## src/rtl/frame_scan_addr_pkg.sv

```systemverilog
// frame_scan_addr_pkg: shared types and default geometry for the frame
// scan address generator (state encoding, marker bundle, counter sizing).
package frame_scan_addr_pkg;

  typedef enum logic [1:0] {
    ST_IDLE   = 2'd0,
    ST_ACTIVE = 2'd1,
    ST_HGAP   = 2'd2,
    ST_VGAP   = 2'd3
  } scan_state_e;

  // Default geometry: 40 words x 480 lines of a 16-bit addressed memory.
  localparam int FRAME_ADDR_W  = 16;
  localparam int FRAME_H_WORDS = 40;
  localparam int FRAME_V_LINES = 480;

  // Per-read markers travelling alongside the memory latency.
  typedef struct packed {
    logic rd;   // read issued
    logic ls;   // first word of a line
    logic fs;   // first word of a frame
  } mark_t;

  // Bits needed to count 0..n-1 (never less than one bit).
  function automatic int cnt_w(input int n);
    return (n > 1) ? $clog2(n) : 1;
  endfunction

endpackage

```

## src/rtl/frame_scan_addr_if.sv

```systemverilog
// frame_scan_addr_if: control inputs and memory-port/marker outputs of
// frame_scan_addr. With FRAME_DBUF_EN defined it also carries the
// swap_req / buf_sel double-buffer pair.
interface frame_scan_addr_if
  import frame_scan_addr_pkg::*;
#(
  parameter int ADDR_W = FRAME_ADDR_W
);
  logic              ce;
  logic              run;
  logic [ADDR_W-1:0] addr;
  logic              rd_en;
  logic              data_valid;
  logic              line_start;
  logic              frame_start;
  logic              busy;
`ifdef FRAME_DBUF_EN
  logic              swap_req;
  logic              buf_sel;
`endif

  // Upstream controller / memory consumer side.
  modport master (
`ifdef FRAME_DBUF_EN
    output swap_req,
    input  buf_sel,
`endif
    output ce, run,
    input  addr, rd_en, data_valid, line_start, frame_start, busy
  );

  // Address generator side.
  modport slave (
`ifdef FRAME_DBUF_EN
    input  swap_req,
    output buf_sel,
`endif
    input  ce, run,
    output addr, rd_en, data_valid, line_start, frame_start, busy
  );
endinterface

```

## src/rtl/scan_delay_line.sv

```systemverilog
// scan_delay_line: DEPTH-stage shift register, clocked every clk
// (independent of the clock enable), cleared by the async reset.
module scan_delay_line #(
  parameter int DEPTH = 1,
  parameter int WIDTH = 3
) (
  input  logic             clk,
  input  logic             reset,
  input  logic [WIDTH-1:0] d_i,
  output logic [WIDTH-1:0] q_o
);
  logic [DEPTH-1:0][WIDTH-1:0] sr_q;

  // Shift one stage per clk; stage 0 takes the new input.
  always_ff @(posedge clk or negedge reset) begin
    if (!reset) begin
      sr_q <= '0;
    end else begin
      sr_q[0] <= d_i;
      for (int i = 1; i < DEPTH; i++) sr_q[i] <= sr_q[i-1];
    end
  end

  assign q_o = sr_q[DEPTH-1];
endmodule

```

## src/rtl/frame_scan_addr.sv

```systemverilog
// frame_scan_addr: raster address generator for the frame block memory.
// Walks H_WORDS x V_LINES words with H_GAP idle ticks between lines and
// V_GAP idle ticks after the frame, advancing only on ce ticks. Markers
// are delayed MEM_LAT clks to line up with the memory's registered dout.
// Optional macro FRAME_DBUF_EN: double buffering via swap_req / buf_sel,
// base address toggling between 0 and 2^(ADDR_W-1) at frame boundaries.
module frame_scan_addr
  import frame_scan_addr_pkg::*;
#(
  parameter int ADDR_W  = FRAME_ADDR_W,
  parameter int H_WORDS = FRAME_H_WORDS,
  parameter int V_LINES = FRAME_V_LINES,
  parameter int H_GAP   = 8,
  parameter int V_GAP   = 16,
  parameter int MEM_LAT = 1
) (
  input logic              clk,
  input logic              reset,
  frame_scan_addr_if.slave bus
);
  localparam int XW = cnt_w(H_WORDS);
  localparam int YW = cnt_w(V_LINES);
  localparam int GW = cnt_w((H_GAP > V_GAP) ? H_GAP : V_GAP);

  localparam logic [XW-1:0] X_LAST  = XW'(H_WORDS - 1);
  localparam logic [YW-1:0] Y_LAST  = YW'(V_LINES - 1);
  localparam logic [GW-1:0] HG_LAST = GW'(H_GAP - 1);
  localparam logic [GW-1:0] VG_LAST = GW'(V_GAP - 1);

  scan_state_e       state_q, state_d;
  logic [XW-1:0]     x_q, x_d;
  logic [YW-1:0]     y_q, y_d;
  logic [GW-1:0]     g_q, g_d;
  logic [ADDR_W-1:0] addr_q, addr_d;
  logic              rd_q, rd_d;
  logic              ls_q, ls_d;
  logic              fs_q, fs_d;

  // base_cur: buffer of the frame in progress (used when leaving IDLE).
  // base_nxt: buffer of the next frame once any pending swap is applied.
  logic [ADDR_W-1:0] base_cur, base_nxt;

`ifdef FRAME_DBUF_EN
  localparam logic [ADDR_W-1:0] HALF = ADDR_W'(1) << (ADDR_W - 1);

  logic sel_q, sel_d;
  logic pend_q, pend_d;
  logic swap_now;

  // A request arriving on the very cycle of the frame boundary still counts.
  assign swap_now    = pend_q | bus.swap_req;
  assign base_cur    = sel_q ? HALF : '0;
  assign base_nxt    = (sel_q ^ swap_now) ? HALF : '0;
  assign bus.buf_sel = sel_q;
`else
  assign base_cur = '0;
  assign base_nxt = '0;
`endif

  // Next-state: everything holds unless ce; rd/markers are one-clk pulses.
  always_comb begin
    state_d = state_q;
    x_d     = x_q;
    y_d     = y_q;
    g_d     = g_q;
    addr_d  = addr_q;
    rd_d    = 1'b0;
    ls_d    = 1'b0;
    fs_d    = 1'b0;
`ifdef FRAME_DBUF_EN
    sel_d   = sel_q;
    pend_d  = swap_now;
`endif
    if (bus.ce) begin
      case (state_q)
        ST_IDLE: begin
          if (bus.run) begin
            state_d = ST_ACTIVE;
            addr_d  = base_cur;
            x_d     = '0;
            y_d     = '0;
            rd_d    = 1'b1;
            ls_d    = 1'b1;
            fs_d    = 1'b1;
          end
        end
        ST_ACTIVE: begin
          // The read for (x_q, addr_q) is already out; step past it.
          addr_d = addr_q + 1'b1;
          if (x_q == X_LAST) begin
            g_d     = '0;
            state_d = (y_q == Y_LAST) ? ST_VGAP : ST_HGAP;
          end else begin
            x_d  = x_q + 1'b1;
            rd_d = 1'b1;
          end
        end
        ST_HGAP: begin
          if (g_q == HG_LAST) begin
            // addr_q already points at the first word of the next line.
            state_d = ST_ACTIVE;
            x_d     = '0;
            y_d     = y_q + 1'b1;
            rd_d    = 1'b1;
            ls_d    = 1'b1;
          end else begin
            g_d = g_q + 1'b1;
          end
        end
        ST_VGAP: begin
          if (g_q == VG_LAST) begin
            // Only frame boundary: run is sampled and the buffer may swap.
`ifdef FRAME_DBUF_EN
            sel_d  = sel_q ^ swap_now;
            pend_d = 1'b0;
`endif
            x_d = '0;
            y_d = '0;
            if (bus.run) begin
              state_d = ST_ACTIVE;
              addr_d  = base_nxt;
              rd_d    = 1'b1;
              ls_d    = 1'b1;
              fs_d    = 1'b1;
            end else begin
              state_d = ST_IDLE;
            end
          end else begin
            g_d = g_q + 1'b1;
          end
        end
        default: state_d = ST_IDLE;
      endcase
    end
  end

  // State, counters and registered memory-port outputs.
  always_ff @(posedge clk or negedge reset) begin
    if (!reset) begin
      state_q <= ST_IDLE;
      x_q     <= '0;
      y_q     <= '0;
      g_q     <= '0;
      addr_q  <= '0;
      rd_q    <= 1'b0;
      ls_q    <= 1'b0;
      fs_q    <= 1'b0;
    end else begin
      state_q <= state_d;
      x_q     <= x_d;
      y_q     <= y_d;
      g_q     <= g_d;
      addr_q  <= addr_d;
      rd_q    <= rd_d;
      ls_q    <= ls_d;
      fs_q    <= fs_d;
    end
  end

`ifdef FRAME_DBUF_EN
  // Buffer select and sticky swap request.
  always_ff @(posedge clk or negedge reset) begin
    if (!reset) begin
      sel_q  <= 1'b0;
      pend_q <= 1'b0;
    end else begin
      sel_q  <= sel_d;
      pend_q <= pend_d;
    end
  end
`endif

  mark_t mk_in, mk_out;
  assign mk_in = {rd_q, ls_q, fs_q};

  scan_delay_line #(
    .DEPTH(MEM_LAT),
    .WIDTH($bits(mark_t))
  ) u_dly (
    .clk  (clk),
    .reset(reset),
    .d_i  (mk_in),
    .q_o  (mk_out)
  );

  assign bus.addr        = addr_q;
  assign bus.rd_en       = rd_q;
  assign bus.data_valid  = mk_out.rd;
  assign bus.line_start  = mk_out.ls;
  assign bus.frame_start = mk_out.fs;
  assign bus.busy        = (state_q != ST_IDLE);
endmodule

```

## src/flat_wrapper.sv

```systemverilog
// flat-port wrapper written by rule: the top's interface ports become plain ports
module frame_scan_addr_flat import frame_scan_addr_pkg::*;
#(
  parameter int ADDR_W  = FRAME_ADDR_W,
  parameter int H_WORDS = FRAME_H_WORDS,
  parameter int V_LINES = FRAME_V_LINES,
  parameter int H_GAP   = 8,
  parameter int V_GAP   = 16,
  parameter int MEM_LAT = 1
)
  (clk, reset, bus_ce, bus_run, bus_addr, bus_rd_en, bus_data_valid, bus_line_start, bus_frame_start, bus_busy);
  frame_scan_addr_if #(.ADDR_W(ADDR_W)) bus_i ();
  input logic clk;
  input logic reset;
  input wire logic [$bits(bus_i.ce)-1:0] bus_ce;
  input wire logic [$bits(bus_i.run)-1:0] bus_run;
  output wire logic [$bits(bus_i.addr)-1:0] bus_addr;
  output wire logic [$bits(bus_i.rd_en)-1:0] bus_rd_en;
  output wire logic [$bits(bus_i.data_valid)-1:0] bus_data_valid;
  output wire logic [$bits(bus_i.line_start)-1:0] bus_line_start;
  output wire logic [$bits(bus_i.frame_start)-1:0] bus_frame_start;
  output wire logic [$bits(bus_i.busy)-1:0] bus_busy;
  assign bus_i.ce = bus_ce;
  assign bus_i.run = bus_run;
  assign bus_addr = bus_i.addr;
  assign bus_rd_en = bus_i.rd_en;
  assign bus_data_valid = bus_i.data_valid;
  assign bus_line_start = bus_i.line_start;
  assign bus_frame_start = bus_i.frame_start;
  assign bus_busy = bus_i.busy;
  frame_scan_addr #(.ADDR_W(ADDR_W), .H_WORDS(H_WORDS), .V_LINES(V_LINES), .H_GAP(H_GAP), .V_GAP(V_GAP), .MEM_LAT(MEM_LAT)) u_core (.clk(clk), .reset(reset), .bus(bus_i));
endmodule
```

## config.mk

```make
export PLATFORM = ihp-sg13g2
export DESIGN_NAME = frame_scan_addr_flat
export DESIGN_NICKNAME = d
export VERILOG_FILES = /design/src/rtl/frame_scan_addr_pkg.sv /design/src/rtl/frame_scan_addr_if.sv /design/src/rtl/scan_delay_line.sv /design/src/rtl/frame_scan_addr.sv /design/src/flat_wrapper.sv
export SDC_FILE = /design/constraint.sdc
export NUM_CORES = 1
export LEC_CHECK = 0
export BUFFER_PORTS_ARGS = -buffer_cell sg13g2_buf_4
export CAP_MARGIN = 10
export CORE_AREA = 22 22 111 114
export CTS_BUF_LIST = sg13g2_buf_4 sg13g2_buf_8
export DETAILED_ROUTE_END_ITERATION = 8
export DIE_AREA = 0 0 133 136
export HOLD_SLACK_MARGIN = 0.15
export PLACE_DENSITY = 0.77
export SYNTH_ARGS = -nofsm -noshare
export SYNTH_HDL_FRONTEND = slang
export SYNTH_SLANG_ARGS = --single-unit
```

## constraint.sdc

```tcl
create_clock -name clk -period 1.2 [get_ports clk]
set_input_delay 0.24 -clock clk [delete_from_list [all_inputs] [get_ports clk]]
set_output_delay 0.24 -clock clk [all_outputs]
set_load 0.01 [all_outputs]
```

---- Word level (Yosys, flattened, before mapping) ----
Cells that the tools add are included.
operators by class
  add/subtract/negate cells ............... 4
  equality and inequality tests ........... 14
  mux-type cells .......................... 33
  reductions and logical operators ........ 10
operator list
  kind                                                                   number
  16-bit case mux with 3 select lines                                    1
  16-bit 2-to-1 mux                                                      2
  9-bit 2-to-1 mux                                                       3
  9-bit case mux with 3 select lines                                     1
  6-bit 2-to-1 mux                                                       4
  6-bit case mux with 4 select lines                                     1
  5-bit AND reduction                                                    4
  16-bit by 1-bit adder with 16-bit output, second input constant        1
  4-bit 2-to-1 mux                                                       3
  4-bit case mux with 3 select lines                                     1
  9-bit by 1-bit adder with 9-bit output, second input constant          1
  9-bit equality test, second input constant                             1
  1-bit 2-to-1 mux                                                       9
  3-bit nonzero test                                                     3
  2-bit 2-to-1 mux                                                       4
  2-bit != test, second input constant                                   4
  2-bit case mux with 4 select lines                                     1
  6-bit by 1-bit adder with 6-bit output, second input constant          1
  6-bit equality test, second input constant                             1
  2-bit by 1-bit != test with 1-bit output, second input constant        3
  4-bit by 1-bit adder with 4-bit output, second input constant          1
  2-bit equality test, second input constant                             2
  4-bit by 3-bit equality test with 1-bit output, second input constant  1
  4-bit equality test, second input constant                             1
  other kinds (7)                                                        7
word-level totals
  register bits ........................... 43
  input port bits ......................... 4
  output and inout bits ................... 21
  word-level logic and storage cells ...... 70

---- Logic depth before layout (Yosys ltp) ----
Gate-level depths: netlist of the first run.
  word-level depth ........................ 4
  mapped depth ............................ 7
  mapped depth without buffers ............ 5

---- By module ----
Synthesis of the first run repeated with hierarchy kept, for this count alone.
unflattened totals
  cell total of the unflattened synthesis .. 254
  area, all modules ....................... 4203.9 sq um
by module, submodules not included
  module           instances  cells an instance  area an instance (sq um)  sequential area each (sq um)
  frame_scan_addr  1          251                4056.9                    1959.6
  scan_delay_line  1          3                  147.0                     147.0

---- Worst setup path before layout of the first run ----
OpenSTA, ideal clock, no wires.
  kind .................................... register to register
  start ................................... register u_core.x_q[0]
  end ..................................... register u_core.g_q[1]
  setup time .............................. 0.119 ns
  arrival ................................. 1.124 ns
  data required time ...................... 1.081 ns
  path slack .............................. -0.043 ns
  cell stages (with the launch flop) ...... 6
  path buffers ............................ 0
  clock period less this slack ............ 1.243 ns
  cells stage by stage .................... dfrbpq_1 nand3_1 or4_1 o21ai_1 mux2_1 a21o_1
between the ends
  longest elaborated chain between the ends .. 3
ends and longest elaborated chain
  item                                                line                    RTL
  start: declaration                                  frame_scan_addr.sv:31   logic [XW-1:0] x_q, x_d;
  start signal: assignment                            frame_scan_addr.sv:141  x_q <= '0;
  start signal: assignment                            frame_scan_addr.sv:150  x_q <= x_d;
  6-bit equality test                                 frame_scan_addr.sv:90   if (x_q == X_LAST) begin
  2-bit by 1-bit != test with 1-bit output (no line)  n/a
  5-bit AND reduction (no line)                       n/a
  end signal: assignment                              frame_scan_addr.sv:152  g_q <= g_d;
  end: declaration                                    frame_scan_addr.sv:33   logic [GW-1:0] g_q, g_d;
No other way between the ends.
A chain may end at the register's enable or synchronous reset.

---- Worst setup path after layout of the first run ----
  start ................................... register u_core.g_q[2]
  end ..................................... register u_core.g_q[1]
between the ends
  longest elaborated chain between the ends .. 3
  elaborated cells on any way between the ends .. 5
  classes of those cells .................. 4 x eq/ne; 1 x reduce/logical
ends and longest elaborated chain
  item                                                                                   line
  4-bit equality test or 4-bit by 3-bit equality test with 1-bit output (tied branches)  frame_scan_addr.sv:111, frame_scan_addr.sv:99
  2-bit != test (no line)                                                                n/a
  5-bit AND reduction (no line) *                                                        n/a
Every way passes the cells marked *; elsewhere a longest branch is shown, timed or not.

==> metrics.txt, run 1 <==
# TYPE chip_impl_metric gauge
chip_impl_info{name="run_status",value="complete, no violations"} 1
chip_impl_info{name="top_layer",value="Metal5"} 1
chip_impl_metric{name="layout.nets",unit=""} 337
chip_impl_metric{name="wl_metal2",unit="um"} 4030
chip_impl_metric{name="p_int",unit="mW"} 3.32
chip_impl_metric{name="wirelength",unit="um"} 7190
chip_impl_metric{name="hold_viol",unit=""} 0
chip_impl_metric{name="grt_pass1_wl",unit="um"} 11600
chip_impl_metric{name="switching_part_of_the_total_power",unit=""} 0.256
chip_impl_metric{name="route.metal3.wl",unit="um"} 2920
chip_impl_info{name="hold_path.class",value="flip-flop to flip-flop"} 1
chip_impl_metric{name="finalWeightedCongestion",unit=""} 0.483
chip_impl_metric{name="h_tree_depth_reported_by_cts",unit=""} 3
chip_impl_metric{name="vias",unit=""} 2019
chip_impl_info{name="startpoint",value="u_core.g_q[2]"} 1
chip_impl_metric{name="max_slew.worst_pin.slew",unit="ns"} 0.283
chip_impl_info{name="cell_type_with_the_highest_aggregate_area_in_the_netlist",value="sg13g2_dfrbpq_1"} 1
chip_impl_info{name="setup.worst_path.end_class",value="flip-flop"} 1
chip_impl_metric{name="numCtsBuffers",unit=""} 9
chip_impl_info{name="startpoint_type",value="flip-flop"} 1
chip_impl_metric{name="drive_gt1_frac",unit=""} 0.164
chip_impl_info{name="r2r-end",value="u_core.g_q[1]"} 1
chip_impl_metric{name="setup_viol_count_final",unit=""} 0
chip_impl_metric{name="clock_pin_slew_reported_for_the_worst_setup_and_hold_paths_after_clock_tree_synthesis",unit="ns"} 0.04
chip_impl_metric{name="post_detailed_route_wirelength_per_cell",unit="um"} 21.4
chip_impl_metric{name="antenna_found_initial",unit=""} 0
chip_impl_metric{name="timing_max_transition_violations_final",unit=""} 0
chip_impl_metric{name="initial_core_util",unit=""} 0.509
chip_impl_metric{name="vias_per_cell",unit=""} 6.01
chip_impl_info{name="postSynth.topFlopCell",value="sg13g2_dfrbpq_1"} 1
chip_impl_metric{name="power_density",unit="nW/um^2"} 883
chip_impl_metric{name="max_cap_violations",unit=""} 0
chip_impl_info{name="clock_root_buffer",value="sg13g2_buf_4"} 1
chip_impl_metric{name="area_growth_syn_to_layout",unit="%"} 23.1
chip_impl_metric{name="maxSlewHeadroom",unit=""} 0.887
chip_impl_metric{name="worst-path-buf-inv",unit=""} 3
chip_impl_metric{name="worstHoldPathCells",unit=""} 0
chip_impl_metric{name="worst-endpoint-required",unit="ns"} 1.31
chip_impl_metric{name="cts_sinks",unit=""} 43
chip_impl_metric{name="pins_over_their_fanout_limit",unit=""} 0
chip_impl_metric{name="io-pin-count",unit=""} 25
chip_impl_metric{name="synthesis.nets",unit=""} 254
chip_impl_metric{name="synth-warning-count",unit=""} 1
chip_impl_metric{name="reg2regPathDepth",unit=""} 8
chip_impl_metric{name="worstPathArrival",unit="ns"} 1.25
chip_impl_info{name="ys_top_cells_by_area",value="sg13g2_dfrbpq_1 51%, sg13g2_o21ai_1 6.0%, sg13g2_nand2_1 4.2%, sg13g2_a21oi_1 4.0%, sg13g2_or3_1 3.4%"} 1
chip_impl_info{name="family_of_cells_with_the_greatest_summed_delay_on_the_critical_path",value="buffers and inverters"} 1
chip_impl_metric{name="place_hpwl",unit="um"} 5490
chip_impl_metric{name="yosysUniqueCellTypes",unit=""} 30
chip_impl_metric{name="static-leakage-power",unit="nW"} 214
chip_impl_metric{name="power",unit="mW"} 4.46
chip_impl_metric{name="finalWorstPathRequiredPeriod",unit="ns"} 1.14
chip_impl_metric{name="route.detailed.drc",unit=""} 0
chip_impl_metric{name="critical_path_cell_count",unit=""} 8
chip_impl_metric{name="max-vdd-ir-drop",unit="V"} 0.00983
chip_impl_metric{name="multi_input_comb_area",unit="sq um"} 1830
chip_impl_metric{name="clock_power_share",unit=""} 0.136
chip_impl_metric{name="die_h",unit="um"} 136
chip_impl_metric{name="route.antenna.remaining_nets",unit=""} 0
chip_impl_info{name="critical_path_class",value="flip-flop to flip-flop"} 1
chip_impl_metric{name="vias_in_the_first_global_route",unit=""} 1961
chip_impl_metric{name="holdBufCountCts",unit=""} 0
chip_impl_metric{name="clk-insertion-delay-late",unit="ns"} 0.23
chip_impl_info{name="cp_slowest_cell",value="sg13g2_dfrbpq_2"} 1
chip_impl_info{name="rr_startpoint",value="u_core.g_q[2]"} 1
chip_impl_metric{name="critical_path.max_fanout",unit=""} 5
chip_impl_metric{name="tap_cells",unit=""} 0
chip_impl_metric{name="yosys.area.top_type_share",unit=""} 0.514
chip_impl_metric{name="syn_inst",unit=""} 250
chip_impl_metric{name="num_rows",unit=""} 24
chip_impl_metric{name="reg2reg_setup_slack",unit="ns"} 0.06
chip_impl_metric{name="floorplan.die.width",unit="um"} 133
chip_impl_metric{name="fill_cells",unit=""} 428
chip_impl_metric{name="switching_pwr",unit="mW"} 1.14
chip_impl_metric{name="timing.final.crit_share",unit=""} 0.948
chip_impl_metric{name="post_synth_instance_area",unit="sq um"} 4100
chip_impl_metric{name="firstDrtPassIters",unit=""} 4
chip_impl_metric{name="grt_start_max_net_pins",unit=""} 9
chip_impl_metric{name="gr-usage-all-layers",unit=""} 0.0571
chip_impl_metric{name="metal4RoutedLength",unit="um"} 231
chip_impl_metric{name="synth.ff_latch_count",unit=""} 43
chip_impl_info{name="timing.critical_path.to",value="u_core.g_q[1]"} 1
chip_impl_metric{name="clockBufferDepth",unit=""} 2
chip_impl_metric{name="dieArea",unit="sq um"} 18100
chip_impl_metric{name="antenna_cells",unit=""} 0
chip_impl_metric{name="crit_path_max_incr_delay",unit="ns"} 0.21
chip_impl_metric{name="initialDrtViolationCount",unit=""} 92
chip_impl_metric{name="placeableCoreArea",unit="sq um"} 8060
chip_impl_metric{name="port_buffers",unit=""} 24
chip_impl_metric{name="achievable-frequency",unit="GHz"} 0.879
chip_impl_info{name="worstPathCellList",value="and3_1, buf_1, buf_1, a21o_1, o21ai_1, buf_2, mux2_1, a21o_1"} 1
chip_impl_metric{name="proportion_of_power_drawn_by_combinational_gates",unit=""} 0.293
chip_impl_metric{name="finalSetupTns",unit="ns"} 0
chip_impl_metric{name="syn-mean-instance-area",unit="sq um"} 16.4
chip_impl_metric{name="footprint_of_the_flip_flops_and_latches",unit="sq um"} 2120
chip_impl_info{name="cts_tree",value="done"} 1
chip_impl_metric{name="power.sequential.fraction",unit=""} 0.571
chip_impl_metric{name="global_route_overflow",unit=""} 0
chip_impl_metric{name="ys_seq_area_frac",unit=""} 0.514
chip_impl_metric{name="worst_clock_skew",unit="ns"} 0.00675
-- cells in the final DEF (no fill, tap or decap), drive strengths merged, types with 6 or more instances in the layout --
| master | Yosys | final |
|---|---|---|
| xnor2 | 8 | 8 |
| nand4 | 7 | 7 |
| dfrbpq | 43 | 43 |
| inv | 14 | 19 |
| nor2 | 18 | 18 |
| o21ai | 27 | 27 |
| buf | 10 | 91 |
| a21oi | 18 | 18 |
| nor3 | 10 | 10 |
| nand3 | 15 | 15 |
| a21o | 6 | 6 |
| nand2b | 8 | 8 |
| or3 | 11 | 11 |
| nand2 | 24 | 24 |
-- cell families (layout without fill, tap and decap cells) --
family	after synthesis	in the layout	share of synthesized area
compound gates	54	54	0.126
buf+inv	24	110	0.0403
simple gates	114	114	0.262
xor+xnor	10	10	0.0354
mux	5	5	0.0230
flops	43	43	0.514
-- power groups by stage --
stage          combinational, mW  sequential [mW]  clock, mW
6_report                    1.31             2.54      0.607
5_1_grt                     1.45             2.57      0.681
4_1_cts                     1.27             2.53      0.629
3_5_place_dp                1.26             2.56          0
3_3_place_gp                1.22             2.55          0
2_1_floorplan              0.661             2.58          0
-- worst register-to-register path: stages, from the launching register on --
cell and delay, ns:
sg13g2_dfrbpq_2 0.21, sg13g2_and3_1 0.16, sg13g2_buf_1 0.08, sg13g2_buf_1 0.09
sg13g2_a21o_1 0.11, sg13g2_o21ai_1 0.05, sg13g2_buf_2 0.10, sg13g2_mux2_1 0.13
sg13g2_a21o_1 0.10
-- stage by stage --
stage                util  setup slack, ns  hold slack (ns)  cell area [sq um]  cells
floorplan               -          -0.0191            0.184               4100    250
detailed placement  0.595          -0.0249            0.184               4790    311
global route        0.627          -0.0120            0.198               5050    336
global placement    0.595           0.0283            0.184               4790    311
finish              0.627           0.0621            0.195               5050    336
CTS                 0.616          0.00171            0.196               4960    326
-- Yosys cell counts, types with 2 or more instances --
cell,instances
sg13g2_buf_2,4
sg13g2_inv_1,13
sg13g2_nand4_1,7
sg13g2_nand2b_1,8
sg13g2_mux2_2,2
sg13g2_buf_1,5
sg13g2_xor2_1,2
sg13g2_or3_1,11
sg13g2_nand3b_1,5
sg13g2_and3_1,2
sg13g2_or2_1,3
sg13g2_nor2_1,18
sg13g2_a22oi_1,3
sg13g2_nand2_1,24
sg13g2_o21ai_1,27
sg13g2_nor3_1,10
sg13g2_nor4_1,4
sg13g2_a21o_1,6
sg13g2_a21oi_1,18
sg13g2_xnor2_1,8
sg13g2_nand3_1,15
sg13g2_dfrbpq_1,43
sg13g2_and2_1,2
sg13g2_and4_1,2
sg13g2_mux2_1,3
-- final cells by class --
| type | instances | share of cell area |
|---|---|---|
| multi-input cells | 183 | 0.363 |
| flip-flops and latches | 43 | 0.420 |
| clock buffers | 9 | 0.0259 |
| clock inverters | 5 | 0.00539 |
| repair buffers | 82 | 0.170 |
| inverters | 14 | 0.0155 |
-- timing repair --
item / 4_1_cts / 5_1_grt
gates resized for setup: 1 / 8
setup buffers: 1 / 10
pin swaps: 1 / 5
setup endpoints to repair: 7 / 29
-- registers in the layout, indices dropped and copies added, names as in the netlist --
name              cells
u_core.bus.addr      16
u_core.y_q            9
u_core.x_q            6
u_core.g_q            4
u_core.u_dly.q_o      3
u_core.state_q        2
u_core.bus.rd_en      1
u_core.fs_q           1
u_core.ls_q           1
-- worst min path at each step --
stage / startpoint / to / slack [ns]
final: u_core.ls_q / u_core.u_dly.q_o[1] / 0.20
after global routing: u_core.ls_q / u_core.u_dly.q_o[1] / 0.20
after CTS: u_core.ls_q / u_core.u_dly.q_o[1] / 0.20
after detailed placement: u_core.ls_q / u_core.u_dly.q_o[1] / 0.18
after global placement: u_core.ls_q / u_core.u_dly.q_o[1] / 0.18
after floorplan: u_core.fs_q / u_core.u_dly.q_o[0] / 0.18
-- layer usage --
layer	track usage	vias up
Metal3	0.0795	48
Metal2	0.160	885
Metal4	0.000534	2
Metal5	0	-
Metal1	-	1084
Power figures use the tool's default switching activity.
==> inputs of run 2 (changes only) <==
--- a/config.mk
+++ b/config.mk
@@ -9,10 +9,11 @@
 export CAP_MARGIN = 10
 export CORE_AREA = 22 22 111 114
 export CTS_BUF_LIST = sg13g2_buf_4 sg13g2_buf_8
+export CTS_CLUSTER_SIZE = 5
 export DETAILED_ROUTE_END_ITERATION = 8
 export DIE_AREA = 0 0 133 136
 export HOLD_SLACK_MARGIN = 0.15
-export PLACE_DENSITY = 0.77
+export PLACE_DENSITY_LB_ADDON = 0.08
 export SYNTH_ARGS = -nofsm -noshare
 export SYNTH_HDL_FRONTEND = slang
 export SYNTH_SLANG_ARGS = --single-unit
==> run 2 against run 1 <==
Effect of this change:
- final cell count rose by 1.5%
- sequential power barely moved
- cell area rose by 0.14%
- critical path type unchanged
- critical endpoint unchanged
- largest cell class unchanged
- largest power group unchanged
==> metrics.txt, run 2 (synthesized netlist as in run 1, its figures left out) <==
# TYPE chip_impl_metric gauge
chip_impl_metric{name="crit_path_max_incr_delay",unit="ns"} 0.21
chip_impl_info{name="critical_path_class",value="flip-flop to flip-flop"} 1
chip_impl_metric{name="static-leakage-power",unit="nW"} 213
chip_impl_metric{name="dieArea",unit="sq um"} 18100
chip_impl_metric{name="num_rows",unit=""} 24
chip_impl_metric{name="timing.final.crit_share",unit=""} 0.962
chip_impl_metric{name="finalWorstPathRequiredPeriod",unit="ns"} 1.15
chip_impl_metric{name="vias_per_cell",unit=""} 5.84
chip_impl_metric{name="place_hpwl",unit="um"} 5310
chip_impl_metric{name="grt_start_max_net_pins",unit=""} 9
chip_impl_metric{name="p_int",unit="mW"} 3.34
chip_impl_metric{name="antenna_found_initial",unit=""} 0
chip_impl_metric{name="area_growth_syn_to_layout",unit="%"} 23.3
chip_impl_info{name="startpoint_type",value="flip-flop"} 1
chip_impl_metric{name="switching_pwr",unit="mW"} 1.14
chip_impl_metric{name="place_inst",unit=""} 317
chip_impl_metric{name="worstHoldPathCells",unit=""} 0
chip_impl_metric{name="placeableCoreArea",unit="sq um"} 8060
chip_impl_metric{name="pins_over_their_fanout_limit",unit=""} 0
chip_impl_metric{name="clk-insertion-delay-late",unit="ns"} 0.23
chip_impl_metric{name="io-pin-count",unit=""} 25
chip_impl_metric{name="hold_viol",unit=""} 0
chip_impl_metric{name="port_buffers",unit=""} 24
chip_impl_info{name="mostFrequentLayoutCell",value="sg13g2_buf_1"} 1
chip_impl_metric{name="footprint_of_the_flip_flops_and_latches",unit="sq um"} 2120
chip_impl_info{name="rr_startpoint",value="u_core.g_q[0]"} 1
chip_impl_metric{name="maxSlewHeadroom",unit=""} 0.908
chip_impl_metric{name="reg2regPathDepth",unit=""} 8
chip_impl_metric{name="switching_part_of_the_total_power",unit=""} 0.255
chip_impl_metric{name="die_h",unit="um"} 136
chip_impl_info{name="setup.worst_path.end_class",value="flip-flop"} 1
chip_impl_metric{name="finalWeightedCongestion",unit=""} 0.472
chip_impl_metric{name="clock_power_share",unit=""} 0.140
chip_impl_info{name="most-common-layout-cells",value="47 x sg13g2_buf_1, 37 x sg13g2_dfrbpq_1, 36 x sg13g2_buf_4"} 1
chip_impl_metric{name="route.detailed.drc",unit=""} 0
chip_impl_metric{name="max-vdd-ir-drop",unit="V"} 0.0106
chip_impl_metric{name="timing_max_transition_violations_final",unit=""} 0
chip_impl_metric{name="antenna_cells",unit=""} 0
chip_impl_metric{name="worst-endpoint-required",unit="ns"} 1.31
chip_impl_metric{name="proportion_of_power_drawn_by_combinational_gates",unit=""} 0.300
chip_impl_metric{name="route.antenna.remaining_nets",unit=""} 0
chip_impl_metric{name="vias",unit=""} 1991
chip_impl_metric{name="achievable-frequency",unit="GHz"} 0.867
chip_impl_metric{name="max_cap_violations",unit=""} 0
chip_impl_info{name="clock_root_buffer",value="sg13g2_buf_4"} 1
chip_impl_metric{name="layout.nets",unit=""} 340
chip_impl_metric{name="critical_path.max_fanout",unit=""} 5
chip_impl_metric{name="firstDrtPassIters",unit=""} 4
chip_impl_metric{name="setup_viol_count_final",unit=""} 0
chip_impl_metric{name="power.sequential.fraction",unit=""} 0.560
chip_impl_metric{name="clock_pin_slew_reported_for_the_worst_setup_and_hold_paths_after_clock_tree_synthesis",unit="ns"} 0.05
chip_impl_info{name="hold_path.class",value="flip-flop to flip-flop"} 1
chip_impl_metric{name="tap_cells",unit=""} 0
chip_impl_metric{name="vias_in_the_first_global_route",unit=""} 1962
chip_impl_metric{name="wirelength",unit="um"} 6980
chip_impl_metric{name="grt_pass1_wl",unit="um"} 11200
chip_impl_info{name="worstPathCellList",value="and3_1, buf_1, buf_1, a21o_1, o21ai_1, buf_2, mux2_1, a21o_1"} 1
chip_impl_metric{name="power_density",unit="nW/um^2"} 887
chip_impl_metric{name="largest_register_ffs",unit=""} 16
chip_impl_metric{name="fill_cells",unit=""} 438
chip_impl_metric{name="layoutNonFillerInstCount",unit=""} 341
chip_impl_metric{name="reg2reg_setup_slack",unit="ns"} 0.05
chip_impl_metric{name="multi_input_comb_area",unit="sq um"} 1830
chip_impl_metric{name="worstPathArrival",unit="ns"} 1.27
chip_impl_metric{name="max_slew.worst_pin.slew",unit="ns"} 0.231
chip_impl_metric{name="initialDrtViolationCount",unit=""} 95
chip_impl_info{name="holdCritStartpoint",value="u_core.fs_q"} 1
chip_impl_metric{name="clockBufferDepth",unit=""} 2
chip_impl_metric{name="initial_core_util",unit=""} 0.509
chip_impl_metric{name="h_tree_depth_reported_by_cts",unit=""} 3
chip_impl_info{name="r2r-end",value="u_core.g_q[1]"} 1
chip_impl_metric{name="layout.core_utilization",unit=""} 0.627
chip_impl_metric{name="cts_sinks",unit=""} 43
chip_impl_metric{name="drive_gt1_frac",unit=""} 0.167
chip_impl_info{name="run_status",value="complete, no violations"} 1
chip_impl_metric{name="floorplan.die.width",unit="um"} 133
chip_impl_metric{name="global_route_overflow",unit=""} 0
chip_impl_metric{name="post_detailed_route_wirelength_per_cell",unit="um"} 20.5
chip_impl_metric{name="numCtsBuffers",unit=""} 9
chip_impl_metric{name="worst_clock_skew",unit="ns"} 0.00796
chip_impl_info{name="min_delay_worst_endpoint",value="u_core.u_dly.q_o[0]"} 1
chip_impl_metric{name="gr-usage-all-layers",unit=""} 0.0554
chip_impl_info{name="cts_tree",value="done"} 1
chip_impl_info{name="cp_slowest_cell",value="sg13g2_dfrbpq_2"} 1
==> run 2: cell count changes in the layout (fill, tap and decap cells not counted), sizes merged <==
| cell | change |
|---|---|
| buf | +3 |
| inv | +2 |
==> run 2: power groups by stage <==
| stage | sequential, mW | combinational (mW) | clock (mW) |
|---|---|---|---|
| final | 2.51 | 1.35 | 0.626 |
| after floorplan | 2.58 | 0.661 | 0 |
| after global routing | 2.53 | 1.49 | 0.703 |
| after CTS | 2.51 | 1.31 | 0.648 |
| after global placement | 2.53 | 1.28 | 0 |
| after detailed placement | 2.53 | 1.29 | 0 |
==> run 2: how the worst max path moves through the flow <==
| stage | start | endpoint | slack (ns) | depth (start not counted) |
|---|---|---|---|---|
| finish | u_core.g_q[0] | u_core.g_q[1] | 0.05 | 8 |
| global route | u_core.g_q[3] | u_core.x_q[2] | -0.004 | 7 |
| CTS | u_core.g_q[0] | u_core.x_q[2] | 0.004 | 7 |
| detailed placement | bus_ce | u_core.g_q[1] | -0.009 | 6 |
| global placement | u_core.state_q[0] | u_core.bus.addr[3] | 0.005 | 8 |
| floorplan | u_core.x_q[1] | u_core.g_q[1] | -0.02 | 5 |
==> run 2: per-layer routing <==
metal,global-route usage,vias to the layer above,wire [um]
Metal1,-,1091,-
Metal2,0.141,869,3610
Metal3,0.0881,31,3160
Metal4,0,0,207
Metal5,0,-,0
==> run 2: through the flow <==
| stage | hold WS [ns] | setup TNS, ns | worst slack, ns | power [mW] | instance area, sq um |
|---|---|---|---|---|---|
| 2_1_floorplan | 0.184 | -0.0191 | -0.0191 | 3.24 | 4100 |
| 3_3_place_gp | 0.185 | 0 | 0.00460 | 3.81 | 4800 |
| 3_5_place_dp | 0.184 | -0.00910 | -0.00910 | 3.82 | 4800 |
| 4_1_cts | 0.198 | 0 | 0.00419 | 4.46 | 4980 |
| 5_1_grt | 0.200 | -0.00439 | -0.00439 | 4.72 | 5050 |
| 6_report | 0.198 | 0 | 0.0459 | 4.48 | 5050 |
==> run 2: final cells by class <==
cell class | count | share of cell area
Sequential cell | 43 | 0.419
Multi-Input combinational cell | 183 | 0.362
Timing Repair Buffer | 85 | 0.170
Clock buffer | 9 | 0.0258
Inverter | 14 | 0.0154
Clock inverter | 7 | 0.00754
==> run 2: timing repair <==
action	CTS	global route
endpoints found under the setup margin	4	25
pin swaps	2	6
hold buffers	0	0
resized for setup	1	8
setup buffers	1	7
==> run 2: worst max-delay path: cells and delay by family, from the launching register on <==
kind	cells	cell delay, ns
multiplexers	1	0.13
buffers and inverters	3	0.28
flip-flops	1	0.21
AND/OR/NAND/NOR	1	0.16
AO/OA/AOI/OAI	3	0.26
